===== src/rtl/clock_calendar_ctrl_if.sv =====
// Button inputs and time/date outputs of the clock/calendar sequencer.
// master = button front-end / display side, slave = the sequencer itself.
interface clock_calendar_ctrl_if;
    logic       mode_btn;
    logic       inc_btn;
    logic [5:0] sec;
    logic [5:0] min;
    logic [4:0] hour;
    logic [4:0] day;
    logic [3:0] month;
    logic [6:0] year;
    logic [2:0] mode;
    logic       sec_tick;

    modport master (
        output mode_btn, inc_btn,
        input  sec, min, hour, day, month, year, mode, sec_tick
    );

    modport slave (
        input  mode_btn, inc_btn,
        output sec, min, hour, day, month, year, mode, sec_tick
    );
endinterface


===== src/rtl/clock_calendar_ctrl.sv =====
// Digital clock/calendar sequencer: 1 Hz prescaler, single-edge time/date cascade
// with month-length and leap-year rules, and a button-driven set-mode FSM.
module clock_calendar_ctrl #(
    parameter int TICK_DIV = 50000000
) (
    input  logic                 clk,
    input  logic                 rst_n,
    clock_calendar_ctrl_if.slave bus
);
    localparam int PW = $clog2(TICK_DIV);
    localparam logic [PW-1:0] PRESC_MAX = PW'(TICK_DIV - 1);
    localparam logic [PW-1:0] PRESC_ONE = PW'(1);

    typedef enum logic [2:0] {
        RUN     = 3'd0,
        SET_HR  = 3'd1,
        SET_MIN = 3'd2,
        SET_DAY = 3'd3,
        SET_MON = 3'd4,
        SET_YR  = 3'd5
    } mode_t;

    mode_t         mode_q;
    mode_t         mode_nxt;
    logic [PW-1:0] presc_q;
    logic [5:0]    sec_q;
    logic [5:0]    min_q;
    logic [4:0]    hour_q;
    logic [4:0]    day_q;
    logic [3:0]    month_q;
    logic [6:0]    year_q;
    logic          tick_q;

    logic          tick;
    logic          sec_wrap, min_wrap, hour_wrap, day_wrap, mon_wrap;
    logic          c_min, c_hour, c_day, c_mon, c_yr;
    logic [5:0]    sec_inc, min_inc;
    logic [4:0]    hour_inc, day_inc;
    logic [3:0]    mon_inc;
    logic [6:0]    yr_inc;
    logic [4:0]    dim_cur, dim_mon, dim_yr;

    // Only the two low year bits matter: every fourth year of 2000-2099 is leap.
    function automatic logic [4:0] days_in_month(input logic [3:0] m, input logic [1:0] y_lsb);
        case (m)
            4'd4, 4'd6, 4'd9, 4'd11: days_in_month = 5'd30;
            4'd2:                    days_in_month = (y_lsb == 2'd0) ? 5'd29 : 5'd28;
            default:                 days_in_month = 5'd31;
        endcase
    endfunction

    always_comb begin
        tick      = (mode_q == RUN) && (presc_q == PRESC_MAX);

        dim_cur   = days_in_month(month_q, year_q[1:0]);
        sec_wrap  = (sec_q == 6'd59);
        min_wrap  = (min_q == 6'd59);
        hour_wrap = (hour_q == 5'd23);
        day_wrap  = (day_q == dim_cur);
        mon_wrap  = (month_q == 4'd12);

        sec_inc   = sec_wrap  ? 6'd0 : sec_q + 6'd1;
        min_inc   = min_wrap  ? 6'd0 : min_q + 6'd1;
        hour_inc  = hour_wrap ? 5'd0 : hour_q + 5'd1;
        day_inc   = day_wrap  ? 5'd1 : day_q + 5'd1;
        mon_inc   = mon_wrap  ? 4'd1 : month_q + 4'd1;
        yr_inc    = (year_q == 7'd99) ? 7'd0 : year_q + 7'd1;

        // Month lengths after a month or year edit, used to clamp the day.
        dim_mon   = days_in_month(mon_inc, year_q[1:0]);
        dim_yr    = days_in_month(month_q, yr_inc[1:0]);

        // Full carry chain is resolved combinationally so everything lands on one edge.
        c_min     = tick && sec_wrap;
        c_hour    = c_min && min_wrap;
        c_day     = c_hour && hour_wrap;
        c_mon     = c_day && day_wrap;
        c_yr      = c_mon && mon_wrap;

        case (mode_q)
            RUN:     mode_nxt = SET_HR;
            SET_HR:  mode_nxt = SET_MIN;
            SET_MIN: mode_nxt = SET_DAY;
            SET_DAY: mode_nxt = SET_MON;
            SET_MON: mode_nxt = SET_YR;
            default: mode_nxt = RUN;
        endcase
    end

    always_ff @(posedge clk or negedge rst_n) begin
        if (!rst_n) begin
            mode_q  <= RUN;
            presc_q <= '0;
            sec_q   <= 6'd0;
            min_q   <= 6'd0;
            hour_q  <= 5'd0;
            day_q   <= 5'd1;
            month_q <= 4'd1;
            year_q  <= 7'd0;
            tick_q  <= 1'b0;
        end else begin
            tick_q <= 1'b0;
            // mode_btn takes priority over both the tick and any edit in the same cycle.
            if (bus.mode_btn) begin
                mode_q  <= mode_nxt;
                presc_q <= '0;
                if (mode_q == SET_YR) begin
                    sec_q <= 6'd0;
                end
            end else if (mode_q == RUN) begin
                presc_q <= tick ? '0 : presc_q + PRESC_ONE;
                if (tick) begin
                    tick_q <= 1'b1;
                    sec_q  <= sec_inc;
                end
                if (c_min)  min_q   <= min_inc;
                if (c_hour) hour_q  <= hour_inc;
                if (c_day)  day_q   <= day_inc;
                if (c_mon)  month_q <= mon_inc;
                if (c_yr)   year_q  <= yr_inc;
            end else if (bus.inc_btn) begin
                case (mode_q)
                    SET_HR:  hour_q <= hour_inc;
                    SET_MIN: min_q  <= min_inc;
                    SET_DAY: day_q  <= day_inc;
                    SET_MON: begin
                        month_q <= mon_inc;
                        if (day_q > dim_mon) day_q <= dim_mon;
                    end
                    SET_YR: begin
                        year_q <= yr_inc;
                        if (day_q > dim_yr) day_q <= dim_yr;
                    end
                    default: ;
                endcase
            end
        end
    end

    assign bus.sec      = sec_q;
    assign bus.min      = min_q;
    assign bus.hour     = hour_q;
    assign bus.day      = day_q;
    assign bus.month    = month_q;
    assign bus.year     = year_q;
    assign bus.mode     = mode_q;
    assign bus.sec_tick = tick_q;
endmodule


===== src/flat_wrapper.sv =====
// flat-port wrapper written by rule: the top's interface ports become plain ports
module clock_calendar_ctrl_flat 
#(
    parameter int TICK_DIV = 50000000
)
  (clk, rst_n, bus_mode_btn, bus_inc_btn, bus_sec, bus_min, bus_hour, bus_day, bus_month, bus_year, bus_mode, bus_sec_tick);
  clock_calendar_ctrl_if bus_i ();
  input  logic clk;
  input  logic rst_n;
  input wire logic [$bits(bus_i.mode_btn)-1:0] bus_mode_btn;
  input wire logic [$bits(bus_i.inc_btn)-1:0] bus_inc_btn;
  output wire logic [$bits(bus_i.sec)-1:0] bus_sec;
  output wire logic [$bits(bus_i.min)-1:0] bus_min;
  output wire logic [$bits(bus_i.hour)-1:0] bus_hour;
  output wire logic [$bits(bus_i.day)-1:0] bus_day;
  output wire logic [$bits(bus_i.month)-1:0] bus_month;
  output wire logic [$bits(bus_i.year)-1:0] bus_year;
  output wire logic [$bits(bus_i.mode)-1:0] bus_mode;
  output wire logic [$bits(bus_i.sec_tick)-1:0] bus_sec_tick;
  assign bus_i.mode_btn = bus_mode_btn;
  assign bus_i.inc_btn = bus_inc_btn;
  assign bus_sec = bus_i.sec;
  assign bus_min = bus_i.min;
  assign bus_hour = bus_i.hour;
  assign bus_day = bus_i.day;
  assign bus_month = bus_i.month;
  assign bus_year = bus_i.year;
  assign bus_mode = bus_i.mode;
  assign bus_sec_tick = bus_i.sec_tick;
  clock_calendar_ctrl #(.TICK_DIV(TICK_DIV)) u_core (.clk(clk), .rst_n(rst_n), .bus(bus_i));
endmodule

===== config.mk =====
export PLATFORM = asap7
export DESIGN_NAME = clock_calendar_ctrl_flat
export DESIGN_NICKNAME = d
export VERILOG_FILES = /design/src/rtl/clock_calendar_ctrl_if.sv /design/src/rtl/clock_calendar_ctrl.sv /design/src/flat_wrapper.sv
export SDC_FILE = /design/constraint.sdc
export NUM_CORES = 1
export LEC_CHECK = 0
export BUFFER_PORTS_ARGS = -buffer_cell BUFx4_ASAP7_75t_R
export CORE_ASPECT_RATIO = 1.25
export CORE_MARGIN = 1
export CORE_UTILIZATION = 65
export CORNER = BC
export DETAILED_ROUTE_END_ITERATION = 10
export GPL_ROUTABILITY_DRIVEN = 0
export PLACE_DENSITY = 0.88
export SYNTH_ARGS = -nofsm -noshare
export SYNTH_HDL_FRONTEND = slang
export SYNTH_SLANG_ARGS = --single-unit

===== constraint.sdc =====
# times in ps, capacitances in fF
create_clock -name clk -period 450 [get_ports clk]
set_clock_uncertainty 15 [all_clocks]
set_input_delay 22.5 -clock clk [delete_from_list [all_inputs] [get_ports clk]]
set_output_delay 22.5 -clock clk [all_outputs]
set_load 2 [all_outputs]

# Yosys cells after proc, flatten, opt, wreduce, memory -nomap -nowiden
# Cells that the tools add are included.
word_totals:
  reg_bits: 63
  output_inout_bits: 37
op_classes:
  n_addsub: 7
  n_lt_le_gt_ge: 2
  n_eq_ne: 30
  muxes: 44
  bitwise_logic: 1
  reduce_logical: 25
ops:
  columns: ["op", "n"]
  rows:
  - ["26-bit 2-to-1 mux", 3]
  - ["6-bit 2-to-1 mux", 10]
  - ["5-bit 2-to-1 mux", 11]
  - ["7-bit 2-to-1 mux", 5]
  - ["5-bit one-hot mux with 2 select lines", 3]
  - ["26-bit by 1-bit adder with 26-bit output, second input constant", 1]
  - ["26-bit == test, second input constant", 1]
  - ["4-bit == test, second input constant", 5]
  - ["4-bit 2-to-1 mux", 5]
  - ["4-bit by 3-bit == test with 1-bit output, second input constant", 4]
  - ["4-bit AND reduction", 4]
  - ["3-bit one-hot mux with 5 select lines", 1]
  - ["5-bit one-hot mux with 3 select lines", 1]
  - ["2-bit nonzero test", 7]
  - ["6-bit by 1-bit adder with 6-bit output, second input constant", 2]
  - ["6-bit == test, second input constant", 2]
  - ["2-bit by 1-bit inequality test with 1-bit output, second input constant", 6]
  - ["5-bit by 1-bit adder with 5-bit output, second input constant", 2]
  - ["5-bit greater-than comparator", 2]
  - ["4-bit by 2-bit == test with 1-bit output, second input constant", 2]
  - ["4-bit OR reduction", 2]
  - ["7-bit by 1-bit adder with 7-bit output, second input constant", 1]
  - ["7-bit == test, second input constant", 1]
  - ["3-bit by 2-bit == test with 1-bit output, second input constant", 2]
  - ["other kinds (15)", 26]

# Logic depth before layout (Yosys ltp)
# Gate-level depths: netlist of the first run.
depth:
  ltp_word: 10
  ltp_mapped: 9

# Worst setup path after synthesis of the first run
# OpenSTA, ideal clock, no wires.
synth_path:
  kind: "register to register"
  start: "register u_core.presc_q[6]"
  end: "register u_core.presc_q[25]"
  setup_time_ps: 14.6
  arrival_ps: 251.1
  slack_ps: 169.3
  path_stages_with_launch: 8
  path_buffers: 0
  cell_sequence: "DFFASRHQNx1 OR5x1 OR4x1 OR2x2 OR3x1 OR3x1 XOR2x2 AND2x2"
synth_between:
  elab_chain_cells: 5
  word_cells_on_any_way: 6
synth_rtl:
  columns: ["item", "line_no", "source"]
  rows:
  - ["from (decl)", "clock_calendar_ctrl.sv:25", "logic [PW-1:0] presc_q;"]
  - ["from (signal assigned)", "clock_calendar_ctrl.sv:111", "presc_q <= tick ? '0 : presc_q + PRESC_ONE;"]
  - ["branches (longest 2 deep; another with 26-bit by 1-bit adder with 26-bit output)", null, null]
  - ["26-bit 2-to-1 mux *", "clock_calendar_ctrl.sv:111", null]
  - ["26-bit 2-to-1 mux *", "clock_calendar_ctrl.sv:110", "end else if (mode_q == RUN) begin"]
  - ["26-bit 2-to-1 mux *", "clock_calendar_ctrl.sv:104", "if (bus.mode_btn) begin"]
# Every way passes the cells marked *. The select of a mux whose other input is x is not followed.
# A chain may end at the register's enable or synchronous reset.

# Worst setup path in the final report of the first run
layout_path:
  start: "register u_core.mode_q[1] (netlist: u_core.bus.mode[1])"
  end: "register u_core.year_q[3] (netlist: u_core.bus.year[3])"
layout_between:
  elab_chain_cells: 9
  word_cells_on_any_way: 13
layout_rtl:
  columns: ["item", "line_no", "source"]
  rows:
  - ["from (decl)", "clock_calendar_ctrl.sv:23", "mode_t mode_q;"]
  - ["from (signal assigned)", "clock_calendar_ctrl.sv:105", "mode_q <= mode_nxt;"]
  - ["3-bit logical NOT", "clock_calendar_ctrl.sv:53, clock_calendar_ctrl.sv:110", null]
  - ["1-bit logical AND", "clock_calendar_ctrl.sv:53", "tick = (mode_q == RUN) && (presc_q == PRESC_MAX);"]
  - ["1-bit logical AND", "clock_calendar_ctrl.sv:74", "c_min = tick && sec_wrap;"]
  - ["1-bit logical AND", "clock_calendar_ctrl.sv:75", "c_hour = c_min && min_wrap;"]
  - ["1-bit logical AND", "clock_calendar_ctrl.sv:76", "c_day = c_hour && hour_wrap;"]
  - ["1-bit logical AND", "clock_calendar_ctrl.sv:77", "c_mon = c_day && day_wrap;"]
  - ["1-bit logical AND", "clock_calendar_ctrl.sv:78", "c_yr = c_mon && mon_wrap;"]
  - ["2-bit by 1-bit inequality test with 1-bit output (no source line)", null, null]
  - ["4-bit AND reduction (no source line)", null, null]
  - ["to (signal assigned)", "clock_calendar_ctrl.sv:120", "if (c_yr) year_q <= yr_inc;"]
  - ["to (signal assigned)", "clock_calendar_ctrl.sv:131", "year_q <= yr_inc;"]
  - ["to (decl)", "clock_calendar_ctrl.sv:31", "logic [6:0] year_q;"]
# Parallel ways exist; a longest one is shown, timed or not.

==> results.yml, run 1 <==
layout:
  fin_nets: 517
  mostFrequentLayoutCells: "63 x DFFASRHQNx1, 63 x TIEHIx1, 49 x INVx1, 40 x BUFx4, 38 x OR3x1"
  area_delta_synth_final_pct: 17.6
  drive_gt1_share_pct: 28.8
  antenna_cells: 0
routing:
  drt_iter0_markers: 80
  ant_nets: 0
  wl_per_cell_um: 1.75
  dr.pass1.iters: 4
  drc_errors: 0
  route.vias.total: 4066
  via_per_inst: 6.85
  drt_wl_total_um: 1040
critical_path:
  start_kind: "flip-flop"
  cp_max_fo: 11
  critical_path_class: "reg -> reg"
  cp-end-kind: "flip-flop"
  cp-startpoint: "u_core.bus.mode[1]"
  rr_startpoint: "u_core.bus.mode[1]"
  worstPathArrival_ps: 329
  cp-endpoint: "u_core.bus.year[3]"
  cp.required_ps: 466
  rrSetupSlack_ps: 137
  reg2reg_to: "u_core.bus.year[3]"
  reg2reg_depth: 7
power_and_ir_drop:
  peakVddDrop_v: 0.00334
  leakage_nw: 33.4
  power.density_nw_per_um2: 13700
clocking:
  clk_path_buf_depth: 2
  cts_tree: "done"
  cts_setup_buffers: 0
  cts_hold_buf: 8
  clk_pin_slew_worst_paths_ps: 23
  cts_max_level: 3
  cts_sinks: 63
  numCtsBuffers: 9
  clockRootBuffer: "BUFx2"
  ctsResizeCount: 0
  worstSkewPairLatency_ps: 46
floorplan:
  die-area_um2: 128
  core-area_um2: 84.8
  start_util_pct: 66.5
  row_count: 38
  die_h_um: 12.4
  die_w_um: 10.3
  io_pins: 41
synth:
  synth_top_area_share_pct: 42.4
  ys_seq_area_share_pct: 42.4
  ys_types: 34
  synth_area_um2: 56.3
  ys_warn_count: 1
  yosysTopAreaCell: "DFFASRHQNx1"
  syn_inst: 408
  synth_ff_type: "DFFASRHQNx1"
  async_flop_share_pct: 100
  netlist_top_cells_area: "DFFASRHQNx1 42%, OR3x1 5.9%, AND3x1 4.3%"
  synth.avg_cell_area_um2: 0.138
  ys_seq_elements: 63
timing:
  fin_ws_ps: 137
  hold_ws_ps: 4.17
  finalSetupViolCount: 0
  post-route-period-util_pct: 69.5
  tns_ps: 0
  rsz0062_at_grt: "false"
  slew_headroom_pct: 30.2
  worst_pin_slew_ps: 223
  finalHoldViolations: 0
  fmax_ghz: 3.20
  report.final.slew_viol_count: 0
  min_period_ps: 313
global_routing:
  grt_pass1_vias: 3800
  grt_overflow: 0
  grt_usage_pct: 10.3
  grt_pass1_wl_um: 1730
  grt_max_degree: 62
run_status:
  status: "completed"
hold_path:
  hold_class: "in -> async"
placed_design:
  portBuffers: 40
  dp.final_hpwl_um: 765
  post-place-ws_ps: 146
job:
  maxCapViolations: 0
==> metrics by stage <==
stage	power [mW]	cells	util (%)	cell area (um2)
3_3_place_gp	0.747	570	75.5	64.0
5_1_grt	0.939	594	78.2	66.3
3_5_place_dp	0.753	570	75.5	64.0
4_1_cts	0.908	594	78.2	66.3
6_report	0.908	594	78.2	66.3
2_1_floorplan	0.657	470	-	59.0
==> flip-flops by register name, indices dropped and copies added, names as in the netlist <==
name and cells:
u_core.bus.sec 6, u_core.bus.month 4, u_core.presc_q 26, u_core.bus.mode 3, u_core.bus.year 7, u_core.bus.day 5, u_core.bus.sec_tick 1, u_core.bus.min 6
u_core.bus.hour 5
==> worst max-delay path, cell delays in order (launching register included) <==
cell	delay, ps
DFFASRHQNx1	73
NAND3x2	19
OR5x1	48
OR4x1	41
OR3x1	27
OA21x2	24
OR5x1	38
XNOR2x1	10
==> how the worst min path moves through the flow <==
stage          cells past startpoint                  end                from
2_1_floorplan                      0    u_core.bus.day[0]               rst_n
3_3_place_gp                       1   u_core.bus.hour[3]  u_core.bus.hour[3]
3_5_place_dp                       1   u_core.bus.hour[4]  u_core.bus.hour[4]
4_1_cts                            5    u_core.bus.day[0]               rst_n
5_1_grt                            5  u_core.bus.month[0]               rst_n
6_report                           5  u_core.bus.month[0]               rst_n
==> Yosys cell counts (all sizes together), types with 3 or more instances <==
| cell | count |
|---|---|
| OR3 | 38 |
| AO221 | 3 |
| BUF | 16 |
| XNOR2 | 15 |
| OAI21 | 16 |
| AO32 | 3 |
| OR4 | 24 |
| NAND2 | 21 |
| AO21 | 17 |
| AO22 | 4 |
| AOI21 | 3 |
| AND3 | 28 |
| OR2 | 17 |
| OR5 | 11 |
| INV | 50 |
| DFFASRHQN | 63 |
| OA21 | 15 |
| AND2 | 21 |
| OA211 | 7 |
| NOR2 | 16 |
| XOR2 | 8 |
==> routing by layer <==
metal | vias up | wire length [um] | global-route usage, %
M3 | 258 | 569 | 23.1
M5 | 0 | 34 | 3.32
M4 | 41 | 95 | 2.98
M7 | - | 0 | 0
M6 | 0 | 0 | 0
M2 | 2204 | 342 | 20.7
M1 | 1563 | - | -
==> kinds of logic (layout without fill, tap and decap cells) <==
logic type / after synthesis / after routing / share of synthesized area (%)
AND/OR/NAND/NOR: 183 / 183 / 30.5
AO/OA/AOI/OAI: 72 / 72 / 14.2
buffers and inverters: 66 / 114 / 6.26
flip-flops: 63 / 63 / 42.4
XOR/XNOR: 23 / 23 / 6.57
other: 1 / 63 / 0.0776
==> where the power goes <==
part           switching [mW]  total, mW  internal (mW)  leakage (nW)
registers              0.0886      0.315          0.226          6.76
logic                   0.205      0.437          0.232          25.3
clock network          0.0751      0.156         0.0809          1.27
total                   0.368      0.908          0.540          33.4
==> cell type report <==
type | count | area (um2)
Clock inverter | 1 | 0.0875
Tap cell | 76 | 2.22
Sequential cell | 63 | 23.9
Clock buffer | 15 | 1.57
Timing Repair Buffer | 48 | 4.67
Fill cell | 456 | 18.5
Inverter | 50 | 2.20
Tie cell | 63 | 2.76
Multi-Input combinational cell | 278 | 28.9
No activity file was read; power rests on OpenSTA's default activity.
==> inputs of run 2 (changes only) <==
CORE_UTILIZATION = 60   (was 65)
PLACE_DENSITY = 0.82   (was 0.88)
clock period = 290 ps   (was 450 ps; I/O delays follow)
==> run 2 against run 1 <==
Compared with the run above: hold slack got worse by 0.60 ps; sequential cell count unchanged; sequential power increased by 35%; highest routed layer unchanged; non-clock buffer count increased by 29.
==> results.yml, run 2 (same netlist as run 1, synthesis figures left out) <==
run_status:
  status: "completed"
global_routing:
  grt_overflow: 0
  use_m2_pct: 20.5
  grt_usage_pct: 10.3
  grt_max_degree: 63
  grt_pass1_vias: 4142
  use_m3_pct: 24.1
  grt_pass1_wl_um: 1850
  top_usage_layer: "M3"
  grt_use_m4_pct: 2.05
timing:
  slew_headroom_pct: 36.2
  fmax_ghz: 3.51
  post-route-period-util_pct: 98.3
  finalSetupViolCount: 0
  rsz0062_at_grt: "false"
  min_period_ps: 285
  report.final.slew_viol_count: 0
  tns_ps: 0
  worst_pin_slew_ps: 204
  finalHoldViolations: 0
layout:
  antenna_cells: 0
  fin_nets: 546
  area_delta_synth_final_pct: 22.4
  drive_gt1_share_pct: 32.7
  largest_reg_flops: 26
  mostFrequentLayoutCells: "63 x DFFASRHQNx1, 63 x TIEHIx1, 49 x INVx1, 40 x BUFx4, 38 x OR3x1"
  fin_util_pct: 75.8
  top_register: "u_core.presc_q"
floorplan:
  die-area_um2: 137
  core-area_um2: 91.0
  die_h_um: 12.8
  start_util_pct: 61.9
  row_count: 39
  io_pins: 41
  die_w_um: 10.7
routing:
  via_per_inst: 6.73
  wl_per_cell_um: 1.75
  drt_iter0_markers: 134
  dr.pass1.iters: 4
  route.vias.total: 4209
  drt_wl_total_um: 1090
  drc_errors: 0
  ant_nets: 0
clocking:
  clk_path_buf_depth: 2
  worstSkewPairLatency_ps: 45
  cts_sinks: 63
  numCtsBuffers: 9
  cts_setup_buffers: 0
  clockRootBuffer: "BUFx2"
  clk_pin_slew_worst_paths_ps: 23
  cts_tree: "done"
  cts_max_level: 3
critical_path:
  rr_startpoint: "u_core.presc_q[2]"
  cp_max_fo: 7
  reg2reg_to: "u_core.bus.year[3]"
  reg2reg_depth: 7
  start_kind: "flip-flop"
  worstPathArrival_ps: 302
  cp.required_ps: 307
  critical_path_class: "reg -> reg"
  cp-end-kind: "flip-flop"
  rrSetupSlack_ps: 5
power_and_ir_drop:
  total_power_mw: 1.48
  power.density_nw_per_um2: 21500
  leakage_nw: 36.7
  peakVddDrop_v: 0.00680
hold_path:
  hold_class: "in -> reg"
  hold_start: "bus_mode_btn"
  min_path_cells: 4
  worstHoldEndpoint: "u_core.presc_q[10]"
job:
  maxCapViolations: 0
placed_design:
  dp.final_hpwl_um: 820
  portBuffers: 40
[run 2: cell count changes in the layout (fill, tap and decap cells not counted)]
cell   delta
BUFx2     -1
BUFx3    +29
BUFx8     +1
INVx3     +1
INVx4     -1
OR4x1     -1
OR4x2     +1
[run 2: layer usage]
metal | vias to the layer above | wire length (um)
M1 | 1620 | -
M2 | 2308 | 355
M3 | 241 | 617
M4 | 40 | 94
M5 | 0 | 26
M6 | 0 | 0
M7 | - | 0
[run 2: worst max-delay path by stage]
stage	start	endpoint	cells past startpoint
global placement	u_core.presc_q[2]	u_core.bus.year[3]	7
detailed placement	u_core.presc_q[2]	u_core.bus.year[3]	7
CTS	u_core.presc_q[2]	u_core.bus.year[3]	7
finish	u_core.presc_q[2]	u_core.bus.year[3]	7
global route	u_core.presc_q[2]	u_core.bus.year[3]	7
floorplan	u_core.presc_q[6]	u_core.presc_q[25]	7
[run 2: through the flow]
step	cells	hold slack (ps)	worst slack, ps	area (um2)
after CTS	625	2.05	3.28	68.9
final	625	3.57	5.01	69.0
after global routing	625	2.25	0.987	69.0
after detailed placement	601	23.0	7.84	66.6
after global placement	601	23.2	11.7	66.6
after floorplan	470	-26.3	9.25	59.0
[run 2: power breakdown]
part           switching, mW  internal (mW)
Combinational          0.396          0.407
Sequential            0.0754          0.351
Clock                  0.116          0.136
[run 2: final cells by class]
class	instances	area (um2)
clock buffers	15	1.68
clock inverters	1	0.0729
fillers	480	22.0
inverters	50	2.20
multi-input cells	278	28.9
flip-flops and latches	63	23.9
well taps	78	2.27
tie cells	63	2.76
repair buffers	77	7.20
[run 2: critical path, stage by stage (launching register included)]
cell and delay [ps]:
DFFASRHQNx1 52, OR4x1 32, OR5x1 34, OR4x2 39, OR3x1 25, OA21x2 25, OR5x1 38, XNOR2x1 10
[run 2: timing repair]
| item | 4_1_cts | 5_1_grt |
|---|---|---|
| resized for setup | 0 | 1 |
| hold buffers | 8 | 0 |
| setup endpoints to repair | 0 | 1 |
| endpoints found under the hold margin | 74 | 0 |
==> inputs of run 3 (changes only) <==
MAX_ROUTING_LAYER = M5   (was default)
==> run 3 against run 2 <==
Compared with the run above: via count up 1.4%; non-clock buffer count up 2; setup slack better by 1.2 ps; utilization up 0.18 points; total power up 0.30%; wire length unchanged; sequential power about the same; largest power group unchanged.
==> results.yml, run 3 (same netlist as run 1, synthesis figures left out) <==
global_routing:
  grt_pass1_wl_um: 1800
  grt_max_degree: 63
  use_m3_pct: 23.1
  top_usage_layer: "M3"
  grt_use_m4_pct: 3.04
  grt_pass1_vias: 4042
  use_m2_pct: 20.2
  grt_usage_pct: 13.3
  grt_overflow: 0
timing:
  rsz0062_at_grt: "false"
  finalSetupViolCount: 0
  slew_headroom_pct: 35.7
  worst_pin_slew_ps: 206
  fmax_ghz: 3.52
  tns_ps: 0
  min_period_ps: 284
  report.final.slew_viol_count: 0
  post-route-period-util_pct: 97.8
  fin_ws_ps: 6.26
  finalHoldViolations: 0
floorplan:
  start_util_pct: 61.9
  row_count: 39
  io_pins: 41
  die_w_um: 10.7
  die-area_um2: 137
  core-area_um2: 91.0
  die_h_um: 12.8
placed_design:
  portBuffers: 40
  post-place-ws_ps: 7.20
  dp.final_hpwl_um: 825
clocking:
  clockRootBuffer: "BUFx2"
  numCtsBuffers: 9
  worstSkewPairLatency_ps: 47
  clk_pin_slew_worst_paths_ps: 23
  cts_sinks: 63
  cts_max_level: 3
  clk_path_buf_depth: 2
  cts_tree: "done"
power_and_ir_drop:
  leakage_nw: 36.9
  power.density_nw_per_um2: 21500
  total_power_mw: 1.49
  peakVddDrop_v: 0.00796
routing:
  drt_wl_total_um: 1090
  drc_errors: 0
  route.vias.total: 4270
  drt_iter0_markers: 127
  via_per_inst: 6.81
  ant_nets: 0
  dr.pass1.iters: 4
  wl_per_cell_um: 1.74
critical_path:
  worst-path-buf-inv: 0
  critical_path_class: "reg -> reg"
  cpPeakStageDelay_ps: 50
  path_delay_family: "simple AND/OR/NAND/NOR gates"
  worstPathArrival_ps: 302
  reg2reg_depth: 7
  cp_max_fo: 7
  slowest_stage: "DFFASRHQNx1"
  reg2reg_to: "u_core.bus.year[3]"
  start_kind: "flip-flop"
  rrSetupSlack_ps: 6
  crit_path_frequent_cell: "OR5x1"
  cp-end-kind: "flip-flop"
  rr_startpoint: "u_core.presc_q[3]"
  cp.required_ps: 308
  cp_cell_sequence: "OR4x1 -> OR5x1 -> OR4x2 -> OR3x1 -> OA21x2 -> OR5x1 -> XNOR2x1"
layout:
  fin_util_pct: 76.0
  antenna_cells: 0
  largest_reg_flops: 26
  nFillCells: 474
  fin_nets: 548
  top_register: "u_core.presc_q"
  mostFrequentLayoutCells: "63 x DFFASRHQNx1, 63 x TIEHIx1, 49 x INVx1, 40 x BUFx4, 38 x OR3x1"
  drive_gt1_share_pct: 33.0
  area_delta_synth_final_pct: 22.7
run_status:
  status: "completed"
job:
  maxCapViolations: 0
hold_path:
  hold_class: "in -> async"
[run 3: changes by cell type in the layout (fill, tap and decap cells not counted), sizes merged]
cell  change
BUF       +2
[run 3: timing repair]
item,in CTS,in global routing
hold endpoints to repair,74,1
setup buffers,0,1
endpoints found under the setup margin,0,1
gates resized for setup,0,1
hold buffers,8,1
[run 3: how the worst max path moves through the flow]
| stage | slack (ps) | to | from | cells after the start |
|---|---|---|---|---|
| final | 6 | u_core.bus.year[3] | u_core.presc_q[3] | 7 |
| after global routing | 2 | u_core.bus.year[3] | u_core.presc_q[3] | 7 |
| after CTS | 3 | u_core.bus.year[3] | u_core.presc_q[2] | 7 |
| after detailed placement | 7 | u_core.bus.year[3] | u_core.presc_q[2] | 7 |
| after global placement | 12 | u_core.bus.year[3] | u_core.presc_q[2] | 7 |
| after floorplan | 9 | u_core.presc_q[25] | u_core.presc_q[6] | 7 |
[run 3: cell type report]
type | count | area [um2] | area share, %
well taps | 78 | 2.27 | 3.29
inverters | 50 | 2.20 | 3.18
multi-input cells | 278 | 28.9 | 41.8
tie cells | 63 | 2.76 | 3.99
clock inverters | 1 | 0.0729 | 0.105
clock buffers | 15 | 1.68 | 2.43
repair buffers | 79 | 7.36 | 10.7
flip-flops and latches | 63 | 23.9 | 34.5
[run 3: worst register-to-register path, stage delays in order, from the launching register on]
cell         delay, ps
DFFASRHQNx1         50
OR4x1               33
OR5x1               34
OR4x2               39
OR3x1               26
OA21x2              25
OR5x1               39
XNOR2x1             10
[run 3: stage by stage]
| step | cell area [um2] | cells | hold WS (ps) |
|---|---|---|---|
| after floorplan | 59.0 | 470 | -26.3 |
| after global placement | 66.6 | 601 | 23.3 |
| after detailed placement | 66.6 | 601 | 23.1 |
| after CTS | 68.9 | 625 | 0.752 |
| after global routing | 69.1 | 627 | 0.869 |
| final | 69.1 | 627 | 3.84 |
[run 3: power by group]
part	switching [mW]	leakage, nW	internal (mW)
Combinational	0.397	28.8	0.407
Sequential	0.0753	6.76	0.351
Clock	0.119	1.36	0.136
Total	0.591	36.9	0.895
[run 3: routing by layer]
metal / up-vias / wire, um / share of wire, %
M1: 1624 / - / -
M2: 2349 / 358 / 33
M3: 252 / 609 / 56
M4: 45 / 93 / 8.5
M5: 0 / 32 / 2.9
M6: 0 / 0 / 0
M7: - / 0 / 0
